## config.mk

```make
export PLATFORM = asap7
export DESIGN_NAME = emu_stream_seq_flat
export DESIGN_NICKNAME = d
export VERILOG_FILES = /design/src/rtl/emu_seq_pkg.sv /design/src/rtl/emu_stream_seq_if.sv /design/src/rtl/emu_clkgen.sv /design/src/rtl/emu_stream_seq.sv /design/src/flat_wrapper.sv
export SDC_FILE = /design/constraint.sdc
export NUM_CORES = 1
export LEC_CHECK = 0
export BUFFER_PORTS_ARGS = -buffer_cell BUFx2_ASAP7_75t_R
export CORE_AREA = 1 1 13.2 13.4
export CORNER = BC
export DETAILED_ROUTE_END_ITERATION = 8
export DIE_AREA = 0 0 14.2 14.4
export SYNTH_ARGS = -nofsm -noshare
export SYNTH_HDL_FRONTEND = slang
export SYNTH_SLANG_ARGS = --single-unit
export TNS_END_PERCENT = 100
```

## constraint.sdc

```tcl
# times in ps, capacitances in fF
create_clock -name clk_emu -period 380 [get_ports clk_emu]
set_clock_uncertainty 5 [all_clocks]
set_input_delay 57 -clock clk_emu [delete_from_list [all_inputs] [get_ports clk_emu]]
set_output_delay 57 -clock clk_emu [all_outputs]
set_load 5 [all_outputs]
```

## src/rtl/emu_seq_pkg.sv

```systemverilog
// Shared constants for the fir_pe co-emulation stream sequencer: default frame
// geometry, clk_dut phase lengths and the FSM state encoding.
package emu_seq_pkg;

  localparam int N_IN_DEF       = 4;
  localparam int N_OUT_DEF      = 3;
  localparam int DUT_CLK_HI_DEF = 2;
  localparam int DUT_CLK_LO_DEF = 2;

  typedef logic [3:0] state_t;

  localparam logic [3:0] ST_RECV   = 4'd0;
  localparam logic [3:0] ST_LOAD   = 4'd1;
  localparam logic [3:0] ST_SETTLE = 4'd2;
  localparam logic [3:0] ST_CLK_HI = 4'd3;
  localparam logic [3:0] ST_CLK_LO = 4'd4;
  localparam logic [3:0] ST_GET    = 4'd5;
  localparam logic [3:0] ST_RADDR  = 4'd6;
  localparam logic [3:0] ST_RWAIT  = 4'd7;
  localparam logic [3:0] ST_RCAP   = 4'd8;
  localparam logic [3:0] ST_SEND   = 4'd9;

  // Index width for a count of n items; never narrower than one bit.
  function automatic int idx_w(input int n);
    return (n > 1) ? $clog2(n) : 1;
  endfunction

endpackage

```

## src/rtl/emu_stream_seq_if.sv

```systemverilog
// Host byte streams plus the parallel-IO bus of the fir_pe emulation wrapper.
// master = sequencer side, slave = host/wrapper side.
interface emu_stream_seq_if;
  logic [7:0] rx_data;
  logic       rx_valid;
  logic       rx_ready;
  logic [7:0] tx_data;
  logic       tx_valid;
  logic       tx_ready;
  logic [7:0] emu_addr;
  logic [7:0] emu_wdata;
  logic [7:0] emu_rdata;
  logic       load_emu;
  logic       get_emu;
  logic       clk_dut;

  modport master (
    input  rx_data, rx_valid, tx_ready, emu_rdata,
    output rx_ready, tx_data, tx_valid, emu_addr, emu_wdata, load_emu, get_emu, clk_dut
  );

  modport slave (
    output rx_data, rx_valid, tx_ready, emu_rdata,
    input  rx_ready, tx_data, tx_valid, emu_addr, emu_wdata, load_emu, get_emu, clk_dut
  );
endinterface

```

## src/rtl/emu_clkgen.sv

```systemverilog
// clk_dut phase generator: registered clock follows the CLK_HI phase, with
// combinational done pulses on the last cycle of each phase.
module emu_clkgen #(
  parameter int HI = 2,
  parameter int LO = 2
) (
  input  logic clk_emu,
  input  logic rst_n,
  input  logic in_hi,
  input  logic in_lo,
  output logic clk_dut,
  output logic hi_done,
  output logic lo_done
);

  localparam int MAXP = (HI > LO) ? HI : LO;
  localparam int CW   = (MAXP > 1) ? $clog2(MAXP) : 1;

  logic [CW-1:0] cnt;

  assign hi_done = in_hi && (cnt == CW'(HI - 1));
  assign lo_done = in_lo && (cnt == CW'(LO - 1));

  // clk_dut lags the phase request by one cycle, so it comes straight off a flop.
  always_ff @(posedge clk_emu or negedge rst_n) begin
    if (!rst_n) begin
      cnt     <= '0;
      clk_dut <= 1'b0;
    end else begin
      clk_dut <= in_hi;
      if (hi_done || lo_done)  cnt <= '0;
      else if (in_hi || in_lo) cnt <= cnt + CW'(1);
    end
  end

endmodule

```

## src/rtl/emu_stream_seq.sv

```systemverilog
// Host-side frame sequencer for the fir_pe co-emulation wrapper: writes N_IN
// stimulus bytes, strobes load / one clk_dut cycle / get, streams N_OUT results.
module emu_stream_seq
  import emu_seq_pkg::*;
#(
  parameter int N_IN       = N_IN_DEF,
  parameter int N_OUT      = N_OUT_DEF,
  parameter int DUT_CLK_HI = DUT_CLK_HI_DEF,
  parameter int DUT_CLK_LO = DUT_CLK_LO_DEF
) (
  input  logic                clk_emu,
  input  logic                rst_n,
  emu_stream_seq_if.master    bus,
  output logic                busy,
  output logic [15:0]         frame_cnt
);

  localparam int IW = idx_w(N_IN);
  localparam int OW = idx_w(N_OUT);
  localparam logic [IW-1:0] IN_LAST  = IW'(N_IN - 1);
  localparam logic [OW-1:0] OUT_LAST = OW'(N_OUT - 1);

  state_t        state;
  logic [IW-1:0] in_idx;
  logic [OW-1:0] out_idx;
  logic          rx_ready_q, tx_valid_q, load_q, get_q;
  logic [7:0]    tx_data_q, emu_addr_q, emu_wdata_q;
  logic          in_hi, in_lo, hi_done, lo_done, clk_dut;
  logic          rx_fire;

  assign in_hi   = (state == ST_CLK_HI);
  assign in_lo   = (state == ST_CLK_LO);
  assign rx_fire = bus.rx_valid && rx_ready_q;

  emu_clkgen #(.HI(DUT_CLK_HI), .LO(DUT_CLK_LO)) u_clkgen (
    .clk_emu (clk_emu),
    .rst_n   (rst_n),
    .in_hi   (in_hi),
    .in_lo   (in_lo),
    .clk_dut (clk_dut),
    .hi_done (hi_done),
    .lo_done (lo_done)
  );

  assign bus.rx_ready  = rx_ready_q;
  assign bus.tx_data   = tx_data_q;
  assign bus.tx_valid  = tx_valid_q;
  assign bus.emu_addr  = emu_addr_q;
  assign bus.emu_wdata = emu_wdata_q;
  assign bus.load_emu  = load_q;
  assign bus.get_emu   = get_q;
  assign bus.clk_dut   = clk_dut;

  // Every output is a flop driven in the state that owns it, so each strobe
  // appears one cycle after its state is entered.
  always_ff @(posedge clk_emu or negedge rst_n) begin
    if (!rst_n) begin
      state       <= ST_RECV;
      in_idx      <= '0;
      out_idx     <= '0;
      rx_ready_q  <= 1'b1;
      tx_data_q   <= '0;
      tx_valid_q  <= 1'b0;
      emu_addr_q  <= '0;
      emu_wdata_q <= '0;
      load_q      <= 1'b0;
      get_q       <= 1'b0;
      busy        <= 1'b0;
      frame_cnt   <= '0;
    end else begin
      load_q <= 1'b0;
      get_q  <= 1'b0;
      case (state)
        ST_RECV: if (rx_fire) begin
          emu_addr_q  <= 8'(in_idx);
          emu_wdata_q <= bus.rx_data;
          if (in_idx == IN_LAST) begin
            in_idx     <= '0;
            rx_ready_q <= 1'b0;
            busy       <= 1'b1;
            state      <= ST_LOAD;
          end else begin
            in_idx <= in_idx + IW'(1);
          end
        end
        // Wrapper commits the last stimulus byte on this edge; load follows it.
        ST_LOAD: begin
          load_q <= 1'b1;
          state  <= ST_SETTLE;
        end
        ST_SETTLE: state <= ST_CLK_HI;
        ST_CLK_HI: if (hi_done) state <= ST_CLK_LO;
        ST_CLK_LO: if (lo_done) state <= ST_GET;
        ST_GET: begin
          get_q <= 1'b1;
          state <= ST_RADDR;
        end
        ST_RADDR: begin
          emu_addr_q <= 8'(out_idx);
          state      <= ST_RWAIT;
        end
        ST_RWAIT: state <= ST_RCAP;
        ST_RCAP: begin
          tx_data_q  <= bus.emu_rdata;
          tx_valid_q <= 1'b1;
          state      <= ST_SEND;
        end
        ST_SEND: if (bus.tx_ready) begin
          tx_valid_q <= 1'b0;
          if (out_idx == OUT_LAST) begin
            out_idx    <= '0;
            frame_cnt  <= frame_cnt + 16'd1;
            rx_ready_q <= 1'b1;
            busy       <= 1'b0;
            state      <= ST_RECV;
          end else begin
            out_idx <= out_idx + OW'(1);
            state   <= ST_RADDR;
          end
        end
        default: begin
          state      <= ST_RECV;
          rx_ready_q <= 1'b1;
          busy       <= 1'b0;
        end
      endcase
    end
  end

endmodule
```

## src/flat_wrapper.sv

```systemverilog
// flat-port wrapper written by rule: the top's interface ports become plain ports
module emu_stream_seq_flat import emu_seq_pkg::*;
#(
  parameter int N_IN       = N_IN_DEF,
  parameter int N_OUT      = N_OUT_DEF,
  parameter int DUT_CLK_HI = DUT_CLK_HI_DEF,
  parameter int DUT_CLK_LO = DUT_CLK_LO_DEF
)
  (clk_emu, rst_n, busy, frame_cnt, bus_rx_data, bus_rx_valid, bus_tx_ready, bus_emu_rdata, bus_rx_ready, bus_tx_data, bus_tx_valid, bus_emu_addr, bus_emu_wdata, bus_load_emu, bus_get_emu, bus_clk_dut);
  emu_stream_seq_if bus_i ();
  input  logic clk_emu;
  input  logic rst_n;
  output logic busy;
  output logic [15:0] frame_cnt;
  input wire logic [$bits(bus_i.rx_data)-1:0] bus_rx_data;
  input wire logic [$bits(bus_i.rx_valid)-1:0] bus_rx_valid;
  input wire logic [$bits(bus_i.tx_ready)-1:0] bus_tx_ready;
  input wire logic [$bits(bus_i.emu_rdata)-1:0] bus_emu_rdata;
  output wire logic [$bits(bus_i.rx_ready)-1:0] bus_rx_ready;
  output wire logic [$bits(bus_i.tx_data)-1:0] bus_tx_data;
  output wire logic [$bits(bus_i.tx_valid)-1:0] bus_tx_valid;
  output wire logic [$bits(bus_i.emu_addr)-1:0] bus_emu_addr;
  output wire logic [$bits(bus_i.emu_wdata)-1:0] bus_emu_wdata;
  output wire logic [$bits(bus_i.load_emu)-1:0] bus_load_emu;
  output wire logic [$bits(bus_i.get_emu)-1:0] bus_get_emu;
  output wire logic [$bits(bus_i.clk_dut)-1:0] bus_clk_dut;
  assign bus_i.rx_data = bus_rx_data;
  assign bus_i.rx_valid = bus_rx_valid;
  assign bus_i.tx_ready = bus_tx_ready;
  assign bus_i.emu_rdata = bus_emu_rdata;
  assign bus_rx_ready = bus_i.rx_ready;
  assign bus_tx_data = bus_i.tx_data;
  assign bus_tx_valid = bus_i.tx_valid;
  assign bus_emu_addr = bus_i.emu_addr;
  assign bus_emu_wdata = bus_i.emu_wdata;
  assign bus_load_emu = bus_i.load_emu;
  assign bus_get_emu = bus_i.get_emu;
  assign bus_clk_dut = bus_i.clk_dut;
  emu_stream_seq #(.N_IN(N_IN), .N_OUT(N_OUT), .DUT_CLK_HI(DUT_CLK_HI), .DUT_CLK_LO(DUT_CLK_LO)) u_core (.clk_emu(clk_emu), .rst_n(rst_n), .bus(bus_i), .busy(busy), .frame_cnt(frame_cnt));
endmodule
```

Word level (Yosys, flattened, before mapping). Cells that the tools add are included.

Register bits: 55. Output and inout bits: 46.

Equal/unequal tests: 17. Reduce and logical (&&, ||, !) cells: 17. Bitwise logic cells: 1. Add/sub/neg operators: 4. Mux-type cells: 27.

Operators with widths (number): one-hot mux 4 bit (10 select lines) (1); two-way mux 4 bit (5); adder 16 x 1 -> 16 bit (second input constant) (1); equality test 4 x 3 -> 1 bit (second input constant) (4); one-hot mux 8 bit (2 select lines) (1); two-way mux 1 bit (13); != test 2 x 1 -> 1 bit (second input constant) (5); AND reduction 5 bit (2); equality test 4 x 2 -> 1 bit (second input constant) (2); equality test 4 bit (second input constant) (2); two-way mux 8 bit (1); AND reduction 2 bit (4); OR reduction 8 bit (1); one-hot mux 1 bit (3 select lines) (2); nonzero test 2 bit (3); adder 2 x 1 -> 2 bit (second input constant) (2); equality test 2 bit (second input constant) (2); equality test 4 x 1 -> 1 bit (second input constant) (1); logical NOT 4 bit (1); two-way mux 2 bit (2); logical AND 1 bit (3); two-way mux 3 bit (1); AND reduction 3 bit (1); logical OR 1 bit (2); 4 further kinds (4).

Depth between registers and ports, before layout. Gate-level depths: netlist (run 1).

Depth after elaboration: 4. Depth in mapped cells: 7. Mapped depth without buffers: 5.

By module. From an unflattened synthesis (run 1), not the netlist that was laid out.

Cell total of the unflattened synthesis: 250. Area total of the unflattened synthesis: 36.086 µm².

By module, submodules not included: emu_stream_seq (instances 1, area an instance 34.686 µm², cells an instance 241); emu_clkgen (instances 1, area an instance 1.400 µm², cells an instance 9).

Worst setup path before layout (run 1). OpenSTA, ideal clock, no wires.

Kind: reg2reg. Start point: register u_core.state[1]. End point: register u_core.frame_cnt[15]. Arrival time: 195.4 ps. Stages on the path, launching flop included: 8. Data required time: 359.4 ps. Slack: 164.0 ps. Buffers on the path: 2. Setup time: 15.6 ps. Cell sequence: DFFASRHQNx1 > BUFx6f > NAND2x2 > OR4x1 > BUFx6f > OR5x2 > OR4x1 > XNOR2x1.

Word-level cells in the longest chain between the ends: 2.

RTL lines: start: declaration (line emu_stream_seq.sv:23) `state_t state;`; start signal: assignment (line emu_stream_seq.sv:58) `state <= ST_RECV;`; start signal: assignment (line emu_stream_seq.sv:81) `state <= ST_LOAD;`; start signal: assignment (line emu_stream_seq.sv:89) `state <= ST_SETTLE;`; equality test 4 bit (line emu_stream_seq.sv:73) `case (state)`; AND reduction 3 bit (no source line); end signal: assignment (line emu_stream_seq.sv:112) `frame_cnt <= frame_cnt + 16'd1;`; end: declaration (line emu_stream_seq.sv:15) `output logic [15:0] frame_cnt`.

Every way passes these cells. A chain may end at the register's enable or synchronous reset.

Worst setup path after layout (run 1).
Start point: register u_core.state[3]. End point: register u_core.busy.

Word-level cells in the longest chain between the ends: 4. Elaborated cells between the ends (all ways): 18. Those cells by class: eq/ne (13); mux (1); bitwise (1); reduce/logical (3).

RTL lines: equality test 4 x 2 -> 1 bit, or another cell as far along (line emu_stream_seq.sv:73); OR reduction 8 bit (no source line); inverter 1 bit (no source line); AND reduction 5 bit (no source line); end signal: assignment (line emu_stream_seq.sv:68) `busy <= 1'b0;`; end signal: assignment (line emu_stream_seq.sv:80) `busy <= 1'b1;`; end signal: assignment (line emu_stream_seq.sv:114) `busy <= 1'b0;`; end: declaration (line emu_stream_seq.sv:14) `output logic busy,`.

Several ways; a longest one is shown, not always the timed one.

==> qor.yml, run 1 <==
post-route-min-period_ps: 263.9
dr.pass1.iters: 2
htreeDepth: 2
gp_congestion: 0.5262
finalSetupTns_ps: 0
slew_violations: 0
clock_power_share_pct: 12.6
start_kind: "flip-flop"
die_w_um: 14.20
nNetsFinal: 372
core_area_um2: 147.6
hp-class: "input port to async pin"
arrival_ps: 293
irDropWorstVdd_mv: 3.857
maxClockFrequency_mhz: 3790
cp_max_fo: 22
critical_path_class: "flip-flop to flip-flop"
final_antenna_net_count: 0
crit_slowest_cell: "OR5x1"
syn_inst: 248
cts_tree: "built"
worstMarginPinSlew_ps: 137.0
ys_seq_elements: 49
outcome: "completed"
dp_hpwl_um: 514.4
p_seq_share_pct: 38.4
drc: 0
cts_setup_buffers: 0
portBuffers: 59
clock_latency_ps: 45
final_common_cell: "BUFx2"
die-height_um: 14.40
ctsHoldBuffers: 0
clk_pin_slew_ps: 22
final_cell_mix: "BUFx2 (59), INVx1 (51), DFFASRHQNx1 (49), TIEHIx1 (49), NOR2x1 (16)"
drive_above_1_share_pct: 32.29
drv_cap: 0
wl_um: 671
yosysWarnings: 1
fillers: 723
leakage_nw: 20.81
cts-root-buf: "BUFx4"
numCtsBuffers: 5
fin_crit_sh_pct: 69.44
p_comb_share_pct: 49.0
crit_path_end_kind: "flip-flop"
avgSynthCellArea_um2: 0.1453
grt_max_degree: 32
required_ps: 409
syn_to_final_growth_pct: 24.51
clock-sinks: 49
rsz0062_at_grt: "false"
multi_input_area_um2: 13.72
netlist_area_um2: 36.04
synth-seq-area-share_pct: 51.54
grt_pass1_vias: 2262
gr-total-overflow: 0
power_w: 0.0009492
grt_usage_pct: 4.048
clk_path_buf_depth: 2
power.internal_w: 0.0005554
relSlewSlack_pct: 57.19
grt_pass1_wl_mm: 1.068
p_switching_w: 0.0003937
via_per_inst: 5.415
ioPinCount: 66
start_util_pct: 24.41
p_per_area_nw_per_um2: 21150
crit_chain: "INVx1 > OR5x1 > OR2x2 > NOR2x1 > AO21x1"
wire_per_inst_um: 1.515
setup_violations: 0
cp_slowest_stage_delay_ps: 86
hold_viol: 0
via_count: 2399
rows: 45
p_sw_share_pct: 41.48
die_area_um2: 204.5
ctsResizeCount: 0
synth.distinct_cells: 28
antennaDiodeCount: 0
final-seq-area_um2: 18.57
first_iter_violations: 57
## critical path, delay by kind of cell, from the launching register on
kind,cells,cell delay [ps]
compound gates,1,14
buf+inv,1,26
simple gates,3,135
flops,1,71
## final timing paths
path	from	to	slack [ps]	cells after the start
min in group clk_emu	bus_emu_rdata[5]	u_core.bus.tx_data[5]$_DFFE_PN0P_	18	2
min	rst_n	u_core.frame_cnt[6]$_DFFE_PN0P_	17	1
min reg2reg	u_core.frame_cnt[15]$_DFFE_PN0P_	u_core.frame_cnt[15]$_DFFE_PN0P_	37	2
max reg2reg	u_core.state[3]$_DFFE_PN0P_	u_core.busy$_DFFE_PN0P_	116	5
max	u_core.state[3]$_DFFE_PN0P_	u_core.busy$_DFFE_PN0P_	116	5
max in group asynchronous	rst_n	u_core.frame_cnt[1]$_DFFE_PN0P_	292	2
## kinds of logic after synthesis
group	share of synthesized area, %
AO/OA/AOI/OAI	10.60
XOR/XNOR	7.322
buffers and inverters	10.15
flip-flops	51.54
other	0.2427
AND/OR/NAND/NOR	20.15
## per-stage QoR
step                      instance area [um2]  utilization (%)  hold slack [ps]  setup slack [ps]  instances
after floorplan                         38.36                -            26.21             164.0        301
after global placement                  43.94            29.77            36.89             120.5        435
after detailed placement                43.94            29.77            36.85             118.0        435
after CTS                               44.88            30.40            16.98             115.8        443
after global routing                    44.88            30.40            15.69             106.4        443
final                                   44.88            30.40            17.18             116.1        443
## state kept, by name, indices dropped and copies added, names as in the netlist, 2 cells and up
name	count
u_core.bus.emu_addr	2
u_core.bus.emu_wdata	8
u_core.bus.tx_data	8
u_core.frame_cnt	16
u_core.in_idx	2
u_core.out_idx	2
u_core.state	4
## per-layer routing
| metal | global-route usage, % | vias up | routed length [um] |
|---|---|---|---|
| M6 | 0 | 0 | 0 |
| M2 | 8.924 | 1323 | 267 |
| M5 | 1.662 | 0 | 29 |
| M1 | - | 923 | - |
| M4 | 2.176 | 31 | 79 |
| M3 | 7.295 | 122 | 295 |
| M7 | 0 | - | 0 |
## synthesized netlist by cell type (all sizes together)
| cell | number | area share (%) |
|---|---|---|
| AND4 | 2 | 0.65 |
| INV | 51 | 6.2 |
| AND3 | 6 | 1.5 |
| XOR2 | 1 | 0.44 |
| DFFASRHQN | 49 | 52 |
| XNOR2 | 15 | 6.9 |
| OA21 | 14 | 4.0 |
| OR2 | 5 | 1.2 |
| AO21 | 14 | 3.4 |
| OR3 | 10 | 2.8 |
| BUF | 16 | 4.0 |
| NAND2 | 13 | 3.3 |
| OAI21 | 5 | 1.6 |
| TIEHI | 1 | 0.12 |
| NOR2 | 16 | 3.9 |
| AOI21 | 1 | 0.32 |
| AO32 | 4 | 1.3 |
| AND2 | 7 | 1.7 |
| OR5 | 5 | 1.7 |
| OR4 | 12 | 3.5 |
| TIELO | 1 | 0.12 |
## power by group through the flow
stage | combinational (W) | clock, W | sequential, W
floorplan | 0.000412 | 0 | 0.000343
global placement | 0.000464 | 0 | 0.000369
detailed placement | 0.000466 | 0 | 0.000371
CTS | 0.000467 | 0.000124 | 0.000365
global route | 0.000484 | 0.000130 | 0.000371
finish | 0.000465 | 0.000120 | 0.000364
## final cells by class
| type | count | share of cell area (%) |
|---|---|---|
| Timing Repair Buffer | 60 | 9.779 |
| Tap cell | 90 | 5.848 |
| Clock inverter | 2 | 0.4224 |
| Inverter | 51 | 4.971 |
| Multi-Input combinational cell | 130 | 30.57 |
| Sequential cell | 49 | 41.39 |
| Clock buffer | 6 | 1.657 |
| Tie cell | 55 | 5.361 |
No activity file was read; power rests on OpenSTA's default activity.
==> run 2, diff against run 1 <==
- ABC_AREA: default -> 1
- CORE_AREA: 1 1 13.2 13.4 -> 1 1 14.1 14.3
- DIE_AREA: 0 0 14.2 14.4 -> 0 0 15.1 15.3
- clock period: 380 -> 270 ps (I/O delays scaled with it)
==> qor.yml, run 2 <==
ctsResizeCount: 0
clk_pin_slew_ps: 21
nNetsFinal: 437
multi_input_area_um2: 19.06
drv_cap: 0
rows: 48
antennaDiodeCount: 0
cts_tree: "built"
synth.distinct_cells: 32
hold_viol: 0
htreeDepth: 2
yosysWarnings: 1
grt_usage_pct: 4.105
drive_above_1_share_pct: 29.43
numCtsBuffers: 5
clock_power_share_pct: 11.8
final-seq-area_um2: 18.57
via_per_inst: 5.189
ioPinCount: 66
dr_wl_m3_um: 325
place_inst: 499
start_util_pct: 24.85
synth_top_cell_by_area: "DFFASRHQNx1"
critical_path_class: "flip-flop to flip-flop"
clk_path_buf_depth: 2
syn_inst: 302
required_ps: 296
die_w_um: 15.10
largest-register: "u_core.frame_cnt"
power.internal_w: 0.0007028
via_count: 2667
highest_layer: "M5"
grt_pass1_wl_mm: 1.224
p_switching_w: 0.0006180
drc: 0
leakage_nw: 25.30
dp_hpwl_um: 604.8
rsz0062_at_grt: "false"
final_cell_mix: "BUFx2 (66), INVx1 (54), DFFASRHQNx1 (49), TIEHIx1 (49), NOR2x1 (43)"
largest_register_ffs: 16
final_common_cell: "BUFx2"
die_area_um2: 231.0
hp-class: "input port to flip-flop"
gr-total-overflow: 0
syn_to_final_growth_pct: 22.27
p_per_area_nw_per_um2: 25660
p_seq_share_pct: 34.7
setup_violations: 0
irDropWorstVdd_mv: 4.254
avgSynthCellArea_um2: 0.1394
clock-sinks: 49
grt_max_degree: 33
yosysMostFrequentCell: "INVx1"
finalSetupTns_ps: 0
relSlewSlack_pct: 62.59
cts-root-buf: "BUFx4"
cp_max_fo: 6
gp_congestion: 0.5601
wl_m2_um: 324
slew_violations: 0
die-height_um: 15.30
fin_crit_sh_pct: 85.92
ys_seq_elements: 49
synth_common_cells: "INVx1 (54), DFFASRHQNx1 (49), NOR2x1 (43), NAND2x1 (33), AO21x1 (22)"
synth_async_sr_flop_share_pct: 100.0
worstMarginPinSlew_ps: 119.7
fin_cells: 514
grt_pass1_vias: 2566
post-route-min-period_ps: 232.0
synth_top_area_share_pct: 44.13
synth_area_leaders: "DFFASRHQNx1 (44%), NOR2x1 (8.9%), NAND2x1 (6.9%), INVx1 (5.6%), AO21x1 (4.6%)"
dr.pass1.iters: 2
maxClockFrequency_mhz: 4311
start_kind: "flip-flop"
arrival_ps: 258
crit_path_end_kind: "flip-flop"
p_comb_share_pct: 53.5
final_antenna_net_count: 0
outcome: "completed"
clock_latency_ps: 44
first_iter_violations: 36
wl_um: 745
wire_per_inst_um: 1.449
m4WireLength_um: 78
p_sw_share_pct: 46.79
dominantRegCellSynth: "DFFASRHQNx1"
fillers: 788
portBuffers: 59
netlist_area_um2: 42.09
core_area_um2: 169.4
synth-seq-area-share_pct: 44.13
run 2: cells by family after synthesis:
kind of cell	count (synthesis)	synth area share, %
AOI/OAI and AO/OA	40	9.664
buffers and inverters	72	10.39
and+or+nand+nor	129	31.69
other	2	0.2078
xor gates and xnor gates	10	3.914
DFF	49	44.13
run 2: power by group through the flow:
stage / Combinational (W) / Clock (W) / Sequential [W]
after floorplan: 0.000648 / 0 / 0.000431
after global placement: 0.000703 / 0 / 0.000465
after detailed placement: 0.000708 / 0 / 0.000465
after CTS: 0.000710 / 0.000161 / 0.000459
after global routing: 0.000742 / 0.000168 / 0.000464
final: 0.000706 / 0.000156 / 0.000458
run 2: metrics by stage:
step	hold slack [ps]	util, %	total power, W	setup slack, ps	cell area (um2)
6_report	2.119	30.39	0.001321	38.01	51.47
4_1_cts	1.058	30.09	0.001330	38.80	50.96
3_5_place_dp	37.33	29.59	0.001173	41.54	50.11
2_1_floorplan	9.708	-	0.001079	86.63	44.41
5_1_grt	0.2788	30.39	0.001375	28.78	51.47
3_3_place_gp	37.22	29.59	0.001168	44.81	50.11
run 2: final cells by class:
class / instances / area share [%]
Clock buffer: 6 / 1.331
Clock inverter: 2 / 0.3116
Inverter: 59 / 5.326
Multi-Input combinational cell: 179 / 37.03
Sequential cell: 49 / 36.09
Tap cell: 96 / 5.439
Tie cell: 55 / 4.674
Timing Repair Buffer: 68 / 9.802
run 2: final timing paths:
path,startpoint,endpoint,slack (ps),depth (start not counted)
max,u_core.state[2]$_DFFE_PN0P_,u_core.frame_cnt[13]$_DFFE_PN0P_,38,7
min,bus_emu_rdata[7],u_core.bus.tx_data[7]$_DFFE_PN0P_,2,2
max reg2reg,u_core.state[2]$_DFFE_PN0P_,u_core.frame_cnt[13]$_DFFE_PN0P_,38,7
min reg2reg,u_core.frame_cnt[15]$_DFFE_PN0P_,u_core.frame_cnt[15]$_DFFE_PN0P_,37,1
max in group asynchronous,rst_n,u_core.bus.get_emu$_DFF_PN0_,185,2
min in group asynchronous,rst_n,u_core.frame_cnt[10]$_DFFE_PN0P_,3,1
run 2: layer usage:
metal  vias to the layer above  GRT usage, %
M7                           -             0
M6                           0             0
M5                           0        0.7033
M4                          24         2.360
M3                         118         7.406
M2                        1460         9.677
M1                        1065             -
run 2: repair_timing:
item	4_1_cts	5_1_grt
hold buffers	0	7
setup buffers	0	0
endpoints found under the hold margin	0	7
run 2: critical path, stage by stage (launching register included):
cell and delay, ps:
DFFASRHQNx1 76, INVx8 14, NOR2x2 15, NAND2x2 18, NOR3x1 27, BUFx3 29, NAND3x1 15, XOR2x1 17
==> run 3, diff against run 2 <==
- CTS_BUF_LIST: default -> BUFx2_ASAP7_75t_R
==> qor.yml, run 3 (synthesis gave the netlist of run 2 again) <==
finalSetupTns_ps: 0
multi_input_area_um2: 19.06
grt_pass1_wl_mm: 1.236
hold_viol: 0
clk_pin_slew_ps: 34
ff2ff_setup_slack_ps: 35
setup_slack_ps: 34.73
final-seq-area_um2: 18.57
wl_m2_um: 322
portBuffers: 59
largest_register_ffs: 16
slew_violations: 0
hp-class: "input port to async pin"
relSlewSlack_pct: 61.48
rsz0062_at_grt: "false"
maxClockFrequency_mhz: 4250
final_util_pct: 30.28
dp_hpwl_um: 604.8
post-route-min-period_ps: 235.3
grt_pass1_vias: 2598
drc: 0
final_cell_mix: "BUFx2 (72), INVx1 (54), DFFASRHQNx1 (49), TIEHIx1 (49), NOR2x1 (43)"
whs_ps: 0.8768
via_per_inst: 5.233
setup_violations: 0
nNetsFinal: 438
drv_cap: 0
regToRegEndpoint: "u_core.frame_cnt[13]$_DFFE_PN0P_"
crit_slowest_cell: "DFFASRHQNx1"
outcome: "completed"
path_buf_inv: 2
start_kind: "flip-flop"
wl_um: 746
worstMarginPinSlew_ps: 123.3
arrival_ps: 260
dr.pass1.iters: 2
fillers: 784
rows: 48
cp.depth: 7
cts_tree: "built"
gr-total-overflow: 0
cp_slowest_stage_delay_ps: 79
post-place-ws_ps: 41.54
r2r_start: "u_core.state[2]$_DFFE_PN0P_"
via_count: 2695
ioPinCount: 66
cp_max_fo: 6
htreeDepth: 2
cts-root-buf: "BUFx2"
timing.critical_path.to: "u_core.frame_cnt[13]$_DFFE_PN0P_"
core_area_um2: 169.4
clk_path_buf_depth: 2
clock-sinks: 49
die-height_um: 15.30
first_iter_violations: 35
cts_setup_buffers: 0
final_antenna_net_count: 0
grt_usage_pct: 4.130
leakage_nw: 25.06
die_area_um2: 231.0
syn_to_final_growth_pct: 21.82
crit_chain: "INVx8 > NOR2x2 > NAND2x2 > NOR3x1 > BUFx3 > NAND3x1 > XOR2x1"
final_common_cell: "BUFx2"
antennaDiodeCount: 0
start_util_pct: 24.85
ctsResizeCount: 0
reg2reg_depth: 7
die_w_um: 15.10
wire_per_inst_um: 1.449
critical_path_class: "flip-flop to flip-flop"
clock_latency_ps: 43
dr_wl_m3_um: 330
fin_crit_sh_pct: 87.14
cp_top_family: "flip-flops"
p_per_area_nw_per_um2: 25110
gp_congestion: 0.5601
m4WireLength_um: 77
crit_path_start: "u_core.state[2]$_DFFE_PN0P_"
stdcell_area_um2: 51.28
drive_above_1_share_pct: 29.59
crit_path_end_kind: "flip-flop"
numCtsBuffers: 5
dpl-instance-area_um2: 50.11
largest-register: "u_core.frame_cnt"
irDropWorstVdd_mv: 4.033
required_ps: 294
grt_max_degree: 33
## run 3: per-stage QoR
stage          power, W  instances
2_1_floorplan  0.001079        355
3_3_place_gp   0.001168        499
3_5_place_dp   0.001173        499
4_1_cts        0.001298        514
5_1_grt        0.001341        515
6_report       0.001288        515
## run 3: power breakdown
part	switching, W	internal [W]	leakage [nW]	total, W
Clock	0.0000914	0.0000316	0.364	0.000123
Sequential	0.0000868	0.000371	5.57	0.000458
Combinational	0.000441	0.000266	19.1	0.000707
## run 3: worst min path at each step
stage               slack [ps]  cells after the start                                 to
finish                     0.9                      1   u_core.frame_cnt[10]$_DFFE_PN0P_
global route                 4                      1   u_core.frame_cnt[10]$_DFFE_PN0P_
floorplan                   10                      0    u_core.bus.rx_ready$_DFFE_PN1P_
global placement            37                      1   u_core.frame_cnt[15]$_DFFE_PN0P_
CTS                        0.3                      2  u_core.bus.tx_data[7]$_DFFE_PN0P_
detailed placement          37                      1   u_core.frame_cnt[15]$_DFFE_PN0P_
## run 3: cell type report
type                    count  share of cell area [%]
multi-input cells         179                   37.16
clock inverters             3                  0.4265
well taps                  96                   5.459
repair buffers             69                   9.980
tie cells                  55                   4.691
flip-flops and latches     49                   36.22
clock buffers               5                  0.7108
inverters                  59                   5.345
## run 3: worst reg2reg max path, delay by kind of cell (launching register included)
family,cells,stage delay (ps)
flip-flops,1,79
buffers and inverters,2,45
XOR/XNOR,1,17
AND/OR/NAND/NOR,4,76
## run 3: per-layer routing
metal | vias up | share of wire (%) | GRT usage [%]
M2 | 1488 | 43 | 9.677
M5 | 0 | 2.0 | 0.7574
M7 | - | 0 | 0
M6 | 0 | 0 | 0
M4 | 21 | 10 | 2.223
M3 | 119 | 44 | 7.579
M1 | 1067 | - | -
## run 3: what timing repair did
action / in CTS / in global routing
setup endpoints to repair: 0 / 0
hold endpoints to repair: 7 / 1
hold buffers: 7 / 1
